## src/rtl/array_rw_sched.sv

```systemverilog
// rtl/array_rw_sched.sv - shares one RW port of a masked-write SRAM between a write and a read requester.
// Read data goes into a credit-limited response FIFO. Define ARRAY_SCHED_INIT_EN to zero-fill the array after reset.
module array_rw_sched #(
  parameter int ADDR_W     = 9,
  parameter int LANE_W     = 10,
  parameter int LANES      = 8,
  parameter int RESP_DEPTH = 2,
  localparam int DATA_W    = LANES * LANE_W
) (
  input  logic              clock,
  input  logic              reset_n,
  input  logic              wr_valid,
  output logic              wr_ready,
  input  logic [ADDR_W-1:0] wr_addr,
  input  logic [LANES-1:0]  wr_mask,
  input  logic [DATA_W-1:0] wr_data,
  input  logic              rd_valid,
  output logic              rd_ready,
  input  logic [ADDR_W-1:0] rd_addr,
  output logic              resp_valid,
  input  logic              resp_ready,
  output logic [DATA_W-1:0] resp_data,
  output logic              init_done,
  output logic              arr_en,
  output logic              arr_wmode,
  output logic [ADDR_W-1:0] arr_addr,
  output logic [LANES-1:0]  arr_wmask,
  output logic [DATA_W-1:0] arr_wdata,
  input  logic [DATA_W-1:0] arr_rdata
);

  localparam int PTR_W = (RESP_DEPTH > 1) ? $clog2(RESP_DEPTH) : 1;
  localparam int CNT_W = $clog2(RESP_DEPTH + 2);

  logic              sweep;
  logic [ADDR_W-1:0] sweep_addr;

`ifdef ARRAY_SCHED_INIT_EN
  typedef enum logic {ST_INIT, ST_RUN} state_t;
  state_t            state_q, state_d;
  logic [ADDR_W-1:0] init_addr_q, init_addr_d;

  always_ff @(posedge clock or negedge reset_n) begin
    if (!reset_n) begin
      state_q     <= ST_INIT;
      init_addr_q <= '0;
    end else begin
      state_q     <= state_d;
      init_addr_q <= init_addr_d;
    end
  end

  always_comb begin
    state_d     = state_q;
    init_addr_d = init_addr_q;
    if (state_q == ST_INIT) begin
      init_addr_d = init_addr_q + 1'b1;
      if (&init_addr_q) state_d = ST_RUN;
    end
  end

  assign init_done  = (state_q == ST_RUN);
  // Gated by reset_n so the macro port stays idle while reset is held.
  assign sweep      = (state_q == ST_INIT) && reset_n;
  assign sweep_addr = init_addr_q;
`else
  logic run_q;

  always_ff @(posedge clock or negedge reset_n) begin
    if (!reset_n) run_q <= 1'b0;
    else          run_q <= 1'b1;
  end

  assign init_done  = run_q;
  assign sweep      = 1'b0;
  assign sweep_addr = '0;
`endif

  logic              prio_wr_q;
  logic              rd_inflight_q;
  logic [PTR_W-1:0]  wptr_q, rptr_q;
  logic [CNT_W-1:0]  count_q;
  logic [CNT_W-1:0]  credits;
  logic [DATA_W-1:0] fifo_mem [RESP_DEPTH];
  logic              wr_elig, rd_elig, grant_wr, grant_rd;
  logic              push, pop, fifo_full;

  // Credits only use registered state, so resp_ready never reaches rd_ready combinationally.
  assign credits   = CNT_W'(rd_inflight_q) + count_q;
  assign wr_elig   = wr_valid && init_done;
  assign rd_elig   = rd_valid && init_done && (credits < CNT_W'(RESP_DEPTH));
  assign grant_wr  = wr_elig && (!rd_elig || prio_wr_q);
  assign grant_rd  = rd_elig && (!wr_elig || !prio_wr_q);
  assign wr_ready  = grant_wr;
  assign rd_ready  = grant_rd;

  assign push      = rd_inflight_q;
  assign pop       = resp_valid && resp_ready;
  assign fifo_full = (count_q == CNT_W'(RESP_DEPTH));
  assign resp_valid = (count_q != '0);
  assign resp_data  = fifo_mem[rptr_q];

  always_ff @(posedge clock or negedge reset_n) begin
    if (!reset_n) begin
      prio_wr_q     <= 1'b1;
      rd_inflight_q <= 1'b0;
      wptr_q        <= '0;
      rptr_q        <= '0;
      count_q       <= '0;
    end else begin
      if (wr_elig && rd_elig) prio_wr_q <= !prio_wr_q;
      rd_inflight_q <= grant_rd;
      if (push) wptr_q <= (wptr_q == PTR_W'(RESP_DEPTH - 1)) ? '0 : wptr_q + 1'b1;
      if (pop)  rptr_q <= (rptr_q == PTR_W'(RESP_DEPTH - 1)) ? '0 : rptr_q + 1'b1;
      case ({push, pop})
        2'b10:   count_q <= count_q + 1'b1;
        2'b01:   count_q <= count_q - 1'b1;
        default: count_q <= count_q;
      endcase
    end
  end

  // FIFO storage needs no reset; the occupancy count defines what is valid.
  always_ff @(posedge clock) begin
    if (push) fifo_mem[wptr_q] <= arr_rdata;
  end

  always_comb begin
    arr_en    = 1'b0;
    arr_wmode = 1'b0;
    arr_addr  = '0;
    arr_wmask = '0;
    arr_wdata = '0;
    if (sweep) begin
      arr_en    = 1'b1;
      arr_wmode = 1'b1;
      arr_addr  = sweep_addr;
      arr_wmask = '1;
    end else if (grant_wr) begin
      arr_en    = 1'b1;
      arr_wmode = 1'b1;
      arr_addr  = wr_addr;
      arr_wmask = wr_mask;
      arr_wdata = wr_data;
    end else if (grant_rd) begin
      arr_en    = 1'b1;
      arr_addr  = rd_addr;
    end
  end

  resp_no_overflow: assert property (@(posedge clock) disable iff (!reset_n)
    !(push && fifo_full && !pop));

endmodule

```

## config.mk

```make
export PLATFORM = asap7
export DESIGN_NAME = array_rw_sched
export DESIGN_NICKNAME = d
export VERILOG_FILES = /design/src/rtl/array_rw_sched.sv
export SDC_FILE = /design/constraint.sdc
export NUM_CORES = 1
export LEC_CHECK = 0
export BUFFER_PORTS_ARGS = -buffer_cell BUFx2_ASAP7_75t_R
export CORE_MARGIN = 2.5
export CORE_UTILIZATION = 50
export CORNER = BC
export DETAILED_ROUTE_END_ITERATION = 12
export PLACE_DENSITY_LB_ADDON = 0.1
export RECOVER_POWER = 25
export SLEW_MARGIN = 20
export SYNTH_ARGS = -nofsm -noshare
export SYNTH_HDL_FRONTEND = slang
export SYNTH_SLANG_ARGS = --single-unit
```

## constraint.sdc

```tcl
# times in ps, capacitances in fF
create_clock -name clock -period 250 [get_ports clock]
set_clock_uncertainty 15 [all_clocks]
set_input_delay 12.5 -clock clock [delete_from_list [all_inputs] [get_ports clock]]
set_output_delay 12.5 -clock clock [all_outputs]
set_load 1 [all_outputs]
```

# Word level (Yosys, flattened, before mapping)
# Memories as Yosys holds them, arrays and structs flattened.
# Index checks and enable logic that the tools add are counted.
# totals
register_bits	7
latchBits	0
mem_bits_rw	160
rom_bits	0
out_inout_bits	183
wordCells	41
mem_count	1
# mem_list
name	depth	word_bits	read_ports	rd_ports_with_merged_regs	wr	line	rtl
fifo_mem	2	80	1	0	1	84	logic [DATA_W-1:0] fifo_mem [RESP_DEPTH];
# op_classes
n_addsub	5
n_mul	0
div_mod_pow	0
order_cmp	1
n_eq_ne	2
shifts	0
muxes	12
n_bitwise	0
n_reduce_logical	14
# op_table
cell	count
$mux W80	1
$mux W9	2
$mux W8	1
$logic_and A1 B1 Y1	7
$mux W1	7
$pmux W2 S2	1
$reduce_bool A2 Y1	2
$logic_not A1 Y1	3
$add A1 B1 Y1 const B	2
$add A1 B2 Y2	1
$add A2 B1 Y2 const B	1
$eq A2 B1 Y1 const B	1
$eq A2 B2 Y1 const B	1
$logic_or A1 B1 Y1	2
$lt A2 B2 Y1 const B	1
$sub A2 B1 Y2 const B	1

# Depth between registers and ports, before layout
# Gate-level depths: netlist of the first run.
# logic_depth
word_depth	7
mapped_depth	8

# Worst setup path after synthesis of the first run
# No wires, ideal clock.
# synth_timing
kind	reg-to-output
from	register rd_inflight_q, in the netlist push
to	output wr_ready
arrival_time_ps	182.5
required_ps	222.5
setup_slack_ps	40.0
path_stages_with_launch	9
path_cell_list	DFFASRHQNx1 BUFx6f OR2x2 XNOR2x1 NAND3x2 BUFx6f BUFx6f AND2x2 BUFx2
# synth_via
elab_chain_cells	6
# synth_rtl
element	line	rtl
start: declaration	80	logic rd_inflight_q;
start signal: assignment	112	rd_inflight_q <= grant_rd;
$add A1 B2 Y2	89	assign credits = CNT_W'(rd_inflight_q) + count_q;
$lt A2 B2 Y1	91	assign rd_elig = rd_valid && init_done && (credits < CNT_W'(RESP_DEPTH));
$logic_and A1 B1 Y1	91	
$logic_not A1 Y1	92	assign grant_wr = wr_elig && (!rd_elig || prio_wr_q);
$logic_or A1 B1 Y1	92	
$logic_and A1 B1 Y1	92	
end: declaration	13	output logic wr_ready,
# Every way passes these cells.

# Worst setup path after layout of the first run
# layout_timing
from	register count_q[0]
to	output arr_wdata[12]
# layout_via
elab_chain_cells	7
# layout_rtl
element	line	rtl
start: declaration	82	logic [CNT_W-1:0] count_q;
start signal: assignment	116	2'b10: count_q <= count_q + 1'b1;
start signal: assignment	117	2'b01: count_q <= count_q - 1'b1;
start signal: assignment	118	default: count_q <= count_q;
$add A1 B2 Y2	89	
$lt A2 B2 Y1	91	
$logic_and A1 B1 Y1	91	
$logic_not A1 Y1	92	
$logic_or A1 B1 Y1	92	
$logic_and A1 B1 Y1	92	
$mux W80	139	end else if (grant_wr) begin
end: declaration	28	output logic [DATA_W-1:0] arr_wdata,
# Every way passes these cells.

==> results.cfg, run 1 <==
[sta]
slew_violations = 0
tightest_slew_ps = 186
finalHoldWorstSlack_ps = 4.04
setup_viol = 106
post-route-min-period_ps = 273
fin_crit_sh = 1.09
rsz0062_at_grt = yes
setup_ws_ps = -22.7
max_slew_margin = 0.419
fmax_ghz = 3.67
hold_viol = 0

[clock_network]
cts_tree = done
clock-sinks = 167
clock_tree.buffer_depth = 2
numCtsBuffers = 17
clkTransAtPathRegs_ps = 13
cts_max_level = 4
root_buffer = BUFx4
clk_latency_ps = 63

[worst_setup_path]
path_class = flip-flop to primary output
critPathMaxFanout = 43
crit_chain = OR2x2 > XNOR2x1 > NAND3x2 > BUFx12f > AND3x1 > BUFx3
setup.worst_path.start_class = flip-flop
slowest_stage = DFFASRHQNx1
cp-end-kind = primary output
cp.required_ps = 223
cpPeakStageDelay_ps = 44
crit_family = simple AND/OR/NAND/NOR gates
worst_ep_arrival_time_ps = 245
crit_buf_inv = 2

[grt]
grt_max_degree = 109
grt_overflow = 0
grt_usage = 0.108
grt_pass1_vias = 10100
grt_pass1_wl_um = 5510

[final_layout]
fillers = 832
post_route_cells_drive_above_1_share = 0.583
area_delta_synth_final_pct = 65.8
area.sequential_um2 = 49.3
fin_nets = 1970
final_util = 0.846
multi_input_area_um2 = 55.8
n_antenna_cell = 0

[placed_design]
pre_cts_slack_ps = 25.0
port_buffers = 373
dp_hpwl_um = 2670
gp_congestion = 0.656

[routing]
wl_m2_um = 1230
dr_total_vias = 12100
drt_pass1_iterations = 5
avgViaCountPerCell = 6.36
wl_per_cell_um = 2.36
wl_m4_um = 768
routed_wl_um = 4490
drtAntennaViolNets = 0
drt-initial-drc-count = 316
drc = 0
routed-wl-m3_um = 2070

[synth]
yosys-top-cells-area = DFFHQNx1 41%, AO21x1 12%, NOR2x1 12%
synth_area_um2 = 114
synth_cell_types = 24
synth_top_cell_by_area = DFFHQNx1
ys_seq_area_frac = 0.434
avgSynthCellArea_um2 = 0.122
ys_ff_latch = 167
synth_top_area_frac = 0.410
ys_warn_count = 1
postSynthCellCount = 930

[die]
start_util = 0.510
ios = 374
die_h_um = 20.1
core_area_um2 = 223
num_rows = 55
die_area_um2 = 403
dieWidth_um = 20.1

[pwr]
powerDensity_mw_per_mm2 = 35700
peakVddDrop_mv = 13.0
leakage_nw = 117
totalPowerFinal_mw = 6.72

[run_status]
violations = negative setup slack
outcome = complete, but fails checks

[worst_hold_path]
holdCritPathClass = input pin to flip-flop

[run]
drv_cap = 0
==> worst min-delay path: cells and delay by family <==
kind	cells	cell delay, ps
AO/OA/AOI/OAI	1	35
buffers and inverters	2	28
AND/OR/NAND/NOR	1	15
==> layer usage <==
| metal | track usage | vias up |
|---|---|---|
| M7 | 0 | - |
| M6 | 0.00297 | 6 |
| M5 | 0.0719 | 6 |
| M4 | 0.102 | 276 |
| M3 | 0.192 | 1032 |
| M2 | 0.174 | 6089 |
| M1 | - | 4694 |
==> cell families after synthesis <==
| group | after synthesis | share of synthesized area |
|---|---|---|
| compound gates | 255 | 0.210 |
| xor+xnor | 5 | 0.00718 |
| buf+inv | 161 | 0.0841 |
| flops | 167 | 0.434 |
| other cells | 1 | 0.000385 |
| simple gates | 341 | 0.264 |
==> stage by stage <==
| stage | instances | setup TNS (ps) | instance area (µm²) |
|---|---|---|---|
| after floorplan | 937 | 0 | 114 |
| after global placement | 1359 | 0 | 141 |
| after detailed placement | 1359 | 0 | 141 |
| after CTS | 1673 | -1362 | 170 |
| after global routing | 1902 | -2529 | 189 |
| final | 1902 | -1453 | 189 |
==> layout make-up <==
type                            instances  area share
Clock buffer                           18      0.0185
Clock inverter                         14      0.0145
Inverter                               85      0.0197
Multi-Input combinational cell        601       0.296
Sequential cell                       167       0.262
Tap cell                              110      0.0170
Tie cell                                8     0.00186
Timing Repair Buffer                  899       0.371
==> timing repair <==
action,CTS,global route
setup buffers,1,4
pin swaps,1,9
hold buffers,280,219
gates cloned,1,6
resized for setup,99,30
endpoints found under the hold margin,172,79
setup endpoints to repair,100,153
==> sequential cells by signal, summed over array words and instances (netlist names) <==
signal     flops
rptr_q         1
fifo_mem     160
count_q        2
prio_wr_q      1
push           1
init_done      1
wptr_q         1
==> worst paths after layout <==
check / from / end / slack (ps) / depth (start not counted)
setup / recovery: count_q[0] / arr_wdata[12] / -23 / 6
hold / removal: rd_valid / push / 4 / 4
setup reg to reg: push / fifo_mem[1][11] / 4 / 6
hold reg to reg: fifo_mem[0][45] / fifo_mem[0][45] / 31 / 2
max in group asynchronous: reset_n / prio_wr_q / 180 / 8
min in group asynchronous: reset_n / wptr_q / 12 / 8
==> cell usage in the layout (no fill, tap or decap), types with 2 or more instances in the layout <==
cell type      n
BUFx10        18
TIEHIx1        8
BUFx3        105
INVx6          4
NAND2x1       67
INVx8          3
BUFx2        778
BUFx16f        4
DFFASRHQNx1    7
BUFx24         2
XNOR2x2        3
OA21x2        83
AO21x1       159
INVx1         85
BUFx12f        2
NAND2x2       17
NOR2x1       159
AO32x1         9
CKINVDCx8      2
BUFx6f         5
AND2x2         4
DFFHQNx1     160
AND3x1        89
OA211x2        2
==> power by group <==
part	internal (mW)	switching, mW
sequential	1.90	0.425
combinational	2.03	1.44
clock	0.446	0.487
==> synthesized netlist by cell type <==
cell           n
BUFx2         71
XNOR2x2        3
TIEHIx1        1
OR3x1          1
NAND2x1       84
AND3x1        89
BUFx3          1
BUFx6f         4
OR4x1          1
NOR2x1       159
AO21x1       159
NAND3x2        1
AND2x2         5
DFFHQNx1     160
OAI21x1        1
XNOR2x1        1
AOI21x1        1
OA211x2        2
XOR2x2         1
AO32x1         9
OA21x2        83
OR2x2          1
DFFASRHQNx1    7
INVx1         85
Power figures use the tool's default switching activity.
==> inputs of run 2 (changes only) <==
--- a/config.mk
+++ b/config.mk
@@ -12,6 +12,7 @@
 export DETAILED_ROUTE_END_ITERATION = 12
 export PLACE_DENSITY_LB_ADDON = 0.1
 export RECOVER_POWER = 25
+export SETUP_SLACK_MARGIN = 30.0
 export SLEW_MARGIN = 20
 export SYNTH_ARGS = -nofsm -noshare
 export SYNTH_HDL_FRONTEND = slang
==> results.cfg, run 2 (same netlist as run 1, synthesis figures left out) <==
[die]
num_rows = 55
core_area_um2 = 223
start_util = 0.510
ios = 374
die_h_um = 20.1
die_area_um2 = 403
dieWidth_um = 20.1

[sta]
fin_crit_sh = 1.08
slew_violations = 0
post-route-min-period_ps = 269
tightest_slew_ps = 201
rsz0062_at_grt = yes
setup_ws_ps = -18.9
hold_viol = 0
fmax_ghz = 3.72
max_slew_margin = 0.372
setup_viol = 124

[worst_setup_path]
r2r_setup_slack_ps = 2
endpoint = arr_wdata[12]
setup.worst_path.start_class = flip-flop
path_class = flip-flop to primary output
critPathMaxFanout = 43
cp.required_ps = 223
worstSetupStartpoint = push
reg2reg_from = push
reg2regPathDepth = 6
worst_ep_arrival_time_ps = 241
r2r_end = fifo_mem[1][18]
cp-end-kind = primary output

[clock_network]
cts_tree = done
root_buffer = BUFx4
clock-sinks = 167
clock_tree.buffer_depth = 2
cts_max_level = 4
clk_latency_ps = 63
numCtsBuffers = 17
clkTransAtPathRegs_ps = 13

[routing]
routed_wl_um = 4880
drt_pass1_iterations = 4
wl_per_cell_um = 2.60
dr_total_vias = 12400
drt-initial-drc-count = 403
avgViaCountPerCell = 6.61
drtAntennaViolNets = 0
drc = 0

[final_layout]
reg_top3 = fifo_mem x160, count_q x2
design_area_um2 = 195
top_register = fifo_mem
fillers = 757
post_route_cells_drive_above_1_share = 0.613
largest_reg_flops = 160
n_antenna_cell = 0
final_common_cell = BUFx2
multi_input_area_um2 = 59.4
area_delta_synth_final_pct = 71.1
final_cell_mix = 664 x BUFx2, 178 x BUFx3, 160 x DFFHQNx1
fin_nets = 1948
area.sequential_um2 = 49.3

[grt]
grt_pass1_wl_um = 6150
grt_max_degree = 75
grt_overflow = 0
grt_usage = 0.122
grt_pass1_vias = 10600

[worst_hold_path]
holdCritPathClass = input pin to flip-flop

[pwr]
totalPowerFinal_mw = 7.29
leakage_nw = 125
peakVddDrop_mv = 13.2
powerDensity_mw_per_mm2 = 37500

[placed_design]
pre_cts_slack_ps = 25.0
place_area_um2 = 141
gp_congestion = 0.656
port_buffers = 373
dp_hpwl_um = 2670

[run_status]
violations = negative setup slack
outcome = complete, but fails checks

[run]
drv_cap = 0
-- run 2: cell types whose count changed in the layout (fill, tap and decap cells not counted), sizes merged --
cell	change
BUF	-22
-- run 2: metrics by stage --
stage	utilization	hold slack, ps	TNS [ps]	instances
final	0.873	4.96	-1628	1880
after CTS	0.806	-53.2	-1355	1702
after floorplan	-	-28.3	0	937
after global placement	0.633	2.08	0	1359
after detailed placement	0.633	2.45	0	1359
after global routing	0.873	1.67	-2779	1880
-- run 2: power by group --
group          leakage, nW  total, mW  switching (mW)  internal (mW)
sequential            25.8       2.39           0.494           1.90
clock                 4.86      0.938           0.492          0.446
combinational         94.7       3.96            1.62           2.34
-- run 2: final cells by class --
cell class              count  share of cell area
inverters                  85              0.0191
well taps                 110              0.0165
clock buffers              18              0.0179
flip-flops and latches    167               0.253
tie cells                   8             0.00180
multi-input cells         601               0.305
clock inverters            14              0.0141
repair buffers            877               0.372
-- run 2: timing repair --
action,4_1_cts,5_1_grt
setup endpoints to repair,181,184
endpoints found under the hold margin,172,73
hold buffers,284,176
cloned,17,2
resized for setup,248,61
setup buffers,10,0
pin swaps,52,17
-- run 2: worst min path at each step --
stage / startpoint / endpoint / slack, ps / depth (start not counted)
finish: rd_valid / push / 5 / 4
global route: rd_valid / push / 2 / 4
CTS: arr_rdata[19] / fifo_mem[0][19] / -53 / 2
detailed placement: reset_n / prio_wr_q / 2 / 1
global placement: reset_n / prio_wr_q / 2 / 1
floorplan: reset_n / prio_wr_q / -28 / 0
-- run 2: worst max-delay path, cell delays in order (launching register included) --
cell and delay, ps:
DFFASRHQNx1 43, OR2x2 21, XNOR2x1 23, NAND3x2 25
BUFx12f 23, AND3x1 21, BUFx3 14
-- run 2: per-layer routing --
layer	wire length, µm	share of wire	vias to the layer above	GRT usage
M6	7	0.0014	4	0.00297
M1	-	-	4650	-
M3	2330	0.48	1122	0.231
M5	457	0.094	4	0.0748
M2	1290	0.26	6353	0.200
M7	0	0	-	0
M4	796	0.16	296	0.0982
==> inputs of run 3 (changes only) <==
--- a/config.mk
+++ b/config.mk
@@ -5,11 +5,12 @@
 export SDC_FILE = /design/constraint.sdc
 export NUM_CORES = 1
 export LEC_CHECK = 0
-export BUFFER_PORTS_ARGS = -buffer_cell BUFx2_ASAP7_75t_R
+export ABC_AREA = 1
 export CORE_MARGIN = 2.5
-export CORE_UTILIZATION = 50
+export CORE_UTILIZATION = 63
 export CORNER = BC
 export DETAILED_ROUTE_END_ITERATION = 12
+export DONT_BUFFER_PORTS = 1
 export PLACE_DENSITY_LB_ADDON = 0.1
 export RECOVER_POWER = 25
 export SETUP_SLACK_MARGIN = 30.0
==> results.cfg, run 3 <==
[run_status]
outcome = stopped before the end
failed_stage = global routing
error = [ERROR DPL-0038] Utilization greater than 100%, impossible to legalize

[grt]
grt_max_degree = 82

[synth]
synth_flop_cell = DFFHQNx1
synth_top_area_frac = 0.395
synth_cell_types = 21
ys_warn_count = 1
synthMostInstantiatedCell = NOR2x1
synth_area_um2 = 118
postSynthCellCount = 1039
ys_ff_latch = 167
ys_seq_area_frac = 0.418
avgSynthCellArea_um2 = 0.114
async_flop_share = 0.0419
ys_top_cells_by_count = 251 x NOR2x1, 241 x AO21x1, 184 x INVx1
yosys-top-cells-area = DFFHQNx1 40%, NOR2x1 19%, AO21x1 18%
synth_top_cell_by_area = DFFHQNx1

[clock_network]
cts_max_level = 4
clock-sinks = 167
numCtsBuffers = 17
clock_tree.buffer_depth = 2
root_buffer = BUFx4

[die]
die_h_um = 18.7
dieWidth_um = 18.7
num_rows = 49
start_util = 0.656
ios = 374

[sta]
grt-worst-endpoint = arr_wdata[31]
endpoint_type = top-level output

[placed_design]
dp_hpwl_um = 2530
port_buffers = 0
place_area_um2 = 119
gp_congestion = 0.630
## run 3: cell types whose count changed after synthesis, sizes merged, moves of 11 or more
cell,change
INV,+100
NOR2,+92
OA21,-83
AO21,+82
NAND2,-77
OAI21,+11
## run 3: what timing repair did
action	in CTS
pin swaps	2
gates resized for setup	36
setup endpoints to repair	173
hold buffers	230
hold endpoints to repair	172
cloned	6
setup buffers	10
## run 3: cells by family after synthesis
kind of cell,after synthesis,synth area share
AOI/OAI and AO/OA,255,0.192
xor gates and xnor gates,5,0.00679
buffers and inverters,260,0.117
DFF,167,0.418
other,1,0.000370
and+or+nand+nor,351,0.266
## run 3: through the flow
step                std cells  utilization  hold WS [ps]  TNS, ps  worst slack (ps)
floorplan                1046            -         -28.3        0              41.1
global placement         1093        0.661         -24.6        0              38.2
detailed placement       1093        0.661         -24.2        0              36.0
CTS                      1371        0.812         -55.5    -83.6             -2.49
==> inputs of run 4 (changes only) <==
--- a/config.mk
+++ b/config.mk
@@ -7,13 +7,12 @@
 export LEC_CHECK = 0
 export ABC_AREA = 1
 export CORE_MARGIN = 2.5
-export CORE_UTILIZATION = 63
+export CORE_UTILIZATION = 40
 export CORNER = BC
 export DETAILED_ROUTE_END_ITERATION = 12
 export DONT_BUFFER_PORTS = 1
-export PLACE_DENSITY_LB_ADDON = 0.1
+export PLACE_DENSITY_LB_ADDON = 0.15
 export RECOVER_POWER = 25
-export SETUP_SLACK_MARGIN = 30.0
 export SLEW_MARGIN = 20
 export SYNTH_ARGS = -nofsm -noshare
 export SYNTH_HDL_FRONTEND = slang
==> results.cfg, run 4 <==
[run_status]
outcome = complete, but fails checks
violations = negative hold slack, negative setup slack

[sta]
max_slew_margin = 0.126
finalHoldWorstSlack_ps = -39.2
fin_tns_setup_ps = -2576
rsz0062_at_grt = yes
post-route-min-period_ps = 311
tightest_slew_ps = 280
fin_crit_sh = 1.24
setup_viol = 85
setup_ws_ps = -60.9
fmax_ghz = 3.22
hold_viol = 66
slew_violations = 0

[synth]
ys_warn_count = 1
synthMostInstantiatedCell = NOR2x1
avgSynthCellArea_um2 = 0.114
synthSimpleGateAreaFrac = 0.266
synth_compound_area_frac = 0.192
synth_flop_cell = DFFHQNx1
synth_cell_types = 21
synth_area_um2 = 118
ys_top_cells_by_count = 251 x NOR2x1, 241 x AO21x1, 184 x INVx1
postSynthCellCount = 1039
ys_ff_latch = 167
synth_top_cell_by_area = DFFHQNx1
synth_comb_area_leader = simple AND/OR/NAND/NOR gates
async_flop_share = 0.0419
synth-adder-area-share = 0
ys_seq_area_frac = 0.418
synth_top_area_frac = 0.395
synthXorXnorAreaFrac = 0.00679
yosys-top-cells-area = DFFHQNx1 40%, NOR2x1 19%, AO21x1 18%

[grt]
grt_max_degree = 131
grt_pass1_vias = 8816
grt_pass1_wl_um = 5110
grt_overflow = 0
grt_usage = 0.0846

[final_layout]
post_route_cells_drive_above_1_share = 0.424
area_delta_synth_final_pct = 46.6
n_antenna_cell = 0
area.sequential_um2 = 49.3
multi_input_area_um2 = 57.9
reg_top3 = fifo_mem x160, count_q x2
fin_nets = 1755
fillers = 1453
top_register = fifo_mem
final_util = 0.604
final_cell_mix = 521 x BUFx2, 241 x AO21x1, 201 x NOR2x1
largest_reg_flops = 160
final_common_cell = BUFx2

[pwr]
seqPwrFrac = 0.354
leakage_nw = 103
totalPowerFinal_mw = 6.18
switching_share = 0.353
p_switching_mw = 2.18
p_comb_frac = 0.490
powerDensity_mw_per_mm2 = 35700
internal_power_mw = 4.00
clock_power_share = 0.156
peakVddDrop_mv = 11.5

[clock_network]
numCtsBuffers = 17
cts_tree = done
clkTransAtPathRegs_ps = 14
clock_tree.buffer_depth = 2
clk_latency_ps = 62
clock-sinks = 167
cts_max_level = 4
root_buffer = BUFx4

[die]
num_rows = 62
core_area_um2 = 287
ios = 374
die_area_um2 = 492
dieWidth_um = 22.2
die_h_um = 22.2
start_util = 0.412

[worst_hold_path]
holdCritPathClass = input pin to flip-flop
min_path_cells = 3

[routing]
avgViaCountPerCell = 6.25
routed_wl_um = 4000
drtAntennaViolNets = 0
drt_pass1_iterations = 4
wl_per_cell_um = 2.35
drc = 0
drt-initial-drc-count = 218
dr_total_vias = 10600

[worst_setup_path]
crit_path_frequent_cell = BUFx3
cp.depth = 9
critPathMaxFanout = 80
cp.required_ps = 289
crit_chain = BUFx3 > BUFx3 > BUFx3 > INVx2 > BUFx24 > AND3x1 > BUFx2 > AO21x1 > BUFx2
cpPeakStageDelay_ps = 42
slowest_stage = AND3x1
path_class = flip-flop to flip-flop
crit_family = buffers and inverters
worst_ep_arrival_time_ps = 350
reg2regPathDepth = 9
cp-end-kind = flip-flop
crit_buf_inv = 7
r2r_setup_slack_ps = -61
setup.worst_path.start_class = flip-flop

[placed_design]
port_buffers = 0
pre_cts_slack_ps = 32.1
dp_hpwl_um = 2570
gp_congestion = 0.571

[run]
drv_cap = 0
run 4: cell counts after synthesis:
Identical to the previous run, type by type.
run 4: cells by family after synthesis:
kind of cell           count (synthesis)
AND/OR/NAND/NOR                      351
other                                  1
XOR/XNOR                               5
buffers and inverters                260
flip-flops                           167
AO/OA/AOI/OAI                        255
run 4: worst paths after layout:
check | to | startpoint
worst min-delay path | fifo_mem[0][27] | arr_rdata[27]
worst max register to register | fifo_mem[0][63] | push
max in group asynchronous | prio_wr_q | reset_n
worst min register to register | fifo_mem[0][58] | fifo_mem[0][58]
worst max-delay path | fifo_mem[0][63] | push
min in group asynchronous | init_done | reset_n
run 4: cell type report:
class,instances,share of cell area
well taps,124,0.0209
clock buffers,19,0.0215
repair buffers,574,0.271
tie cells,8,0.00202
multi-input cells,611,0.335
flip-flops and latches,167,0.285
inverters,185,0.0470
clock inverters,13,0.0178
run 4: routing by layer:
layer	up-vias	wire length, µm	part of all wire	GRT usage
M4	251	695	0.17	0.0802
M5	10	342	0.085	0.0498
M7	-	0	0	0
M2	5332	1200	0.30	0.147
M3	769	1760	0.44	0.145
M1	4256	-	-	-
M6	8	10	0.0025	0.00299
run 4: through the flow:
stage,cells,area (µm²)
after floorplan,1046,118
after global placement,1114,119
after detailed placement,1114,119
after CTS,1398,146
after global routing,1701,173
final,1701,173
run 4: worst reg2reg max path, stage delays in order, from the launching register on:
cell and delay [ps]:
DFFASRHQNx1 39, BUFx3 18, BUFx3 14, BUFx3 15
INVx2 11, BUFx24 22, AND3x1 131, BUFx2 14
AO21x1 10, BUFx2 13
run 4: power groups by stage:
stage	registers [mW]	clock network (mW)	logic, mW
after global routing	2.21	1.00	3.19
after global placement	2.22	0	2.05
after detailed placement	2.23	0	2.05
after CTS	2.18	0.973	2.51
final	2.19	0.963	3.03
after floorplan	2.18	0	1.86
run 4: repair_timing:
| item | 4_1_cts | 5_1_grt |
|---|---|---|
| pin swaps | 3 | 8 |
| endpoints found under the setup margin | 101 | 190 |
| endpoints found under the hold margin | 172 | 150 |
| gates cloned | 3 | 12 |
| setup buffers | 13 | 5 |
| hold buffers | 236 | 285 |
| gates resized for setup | 23 | 71 |
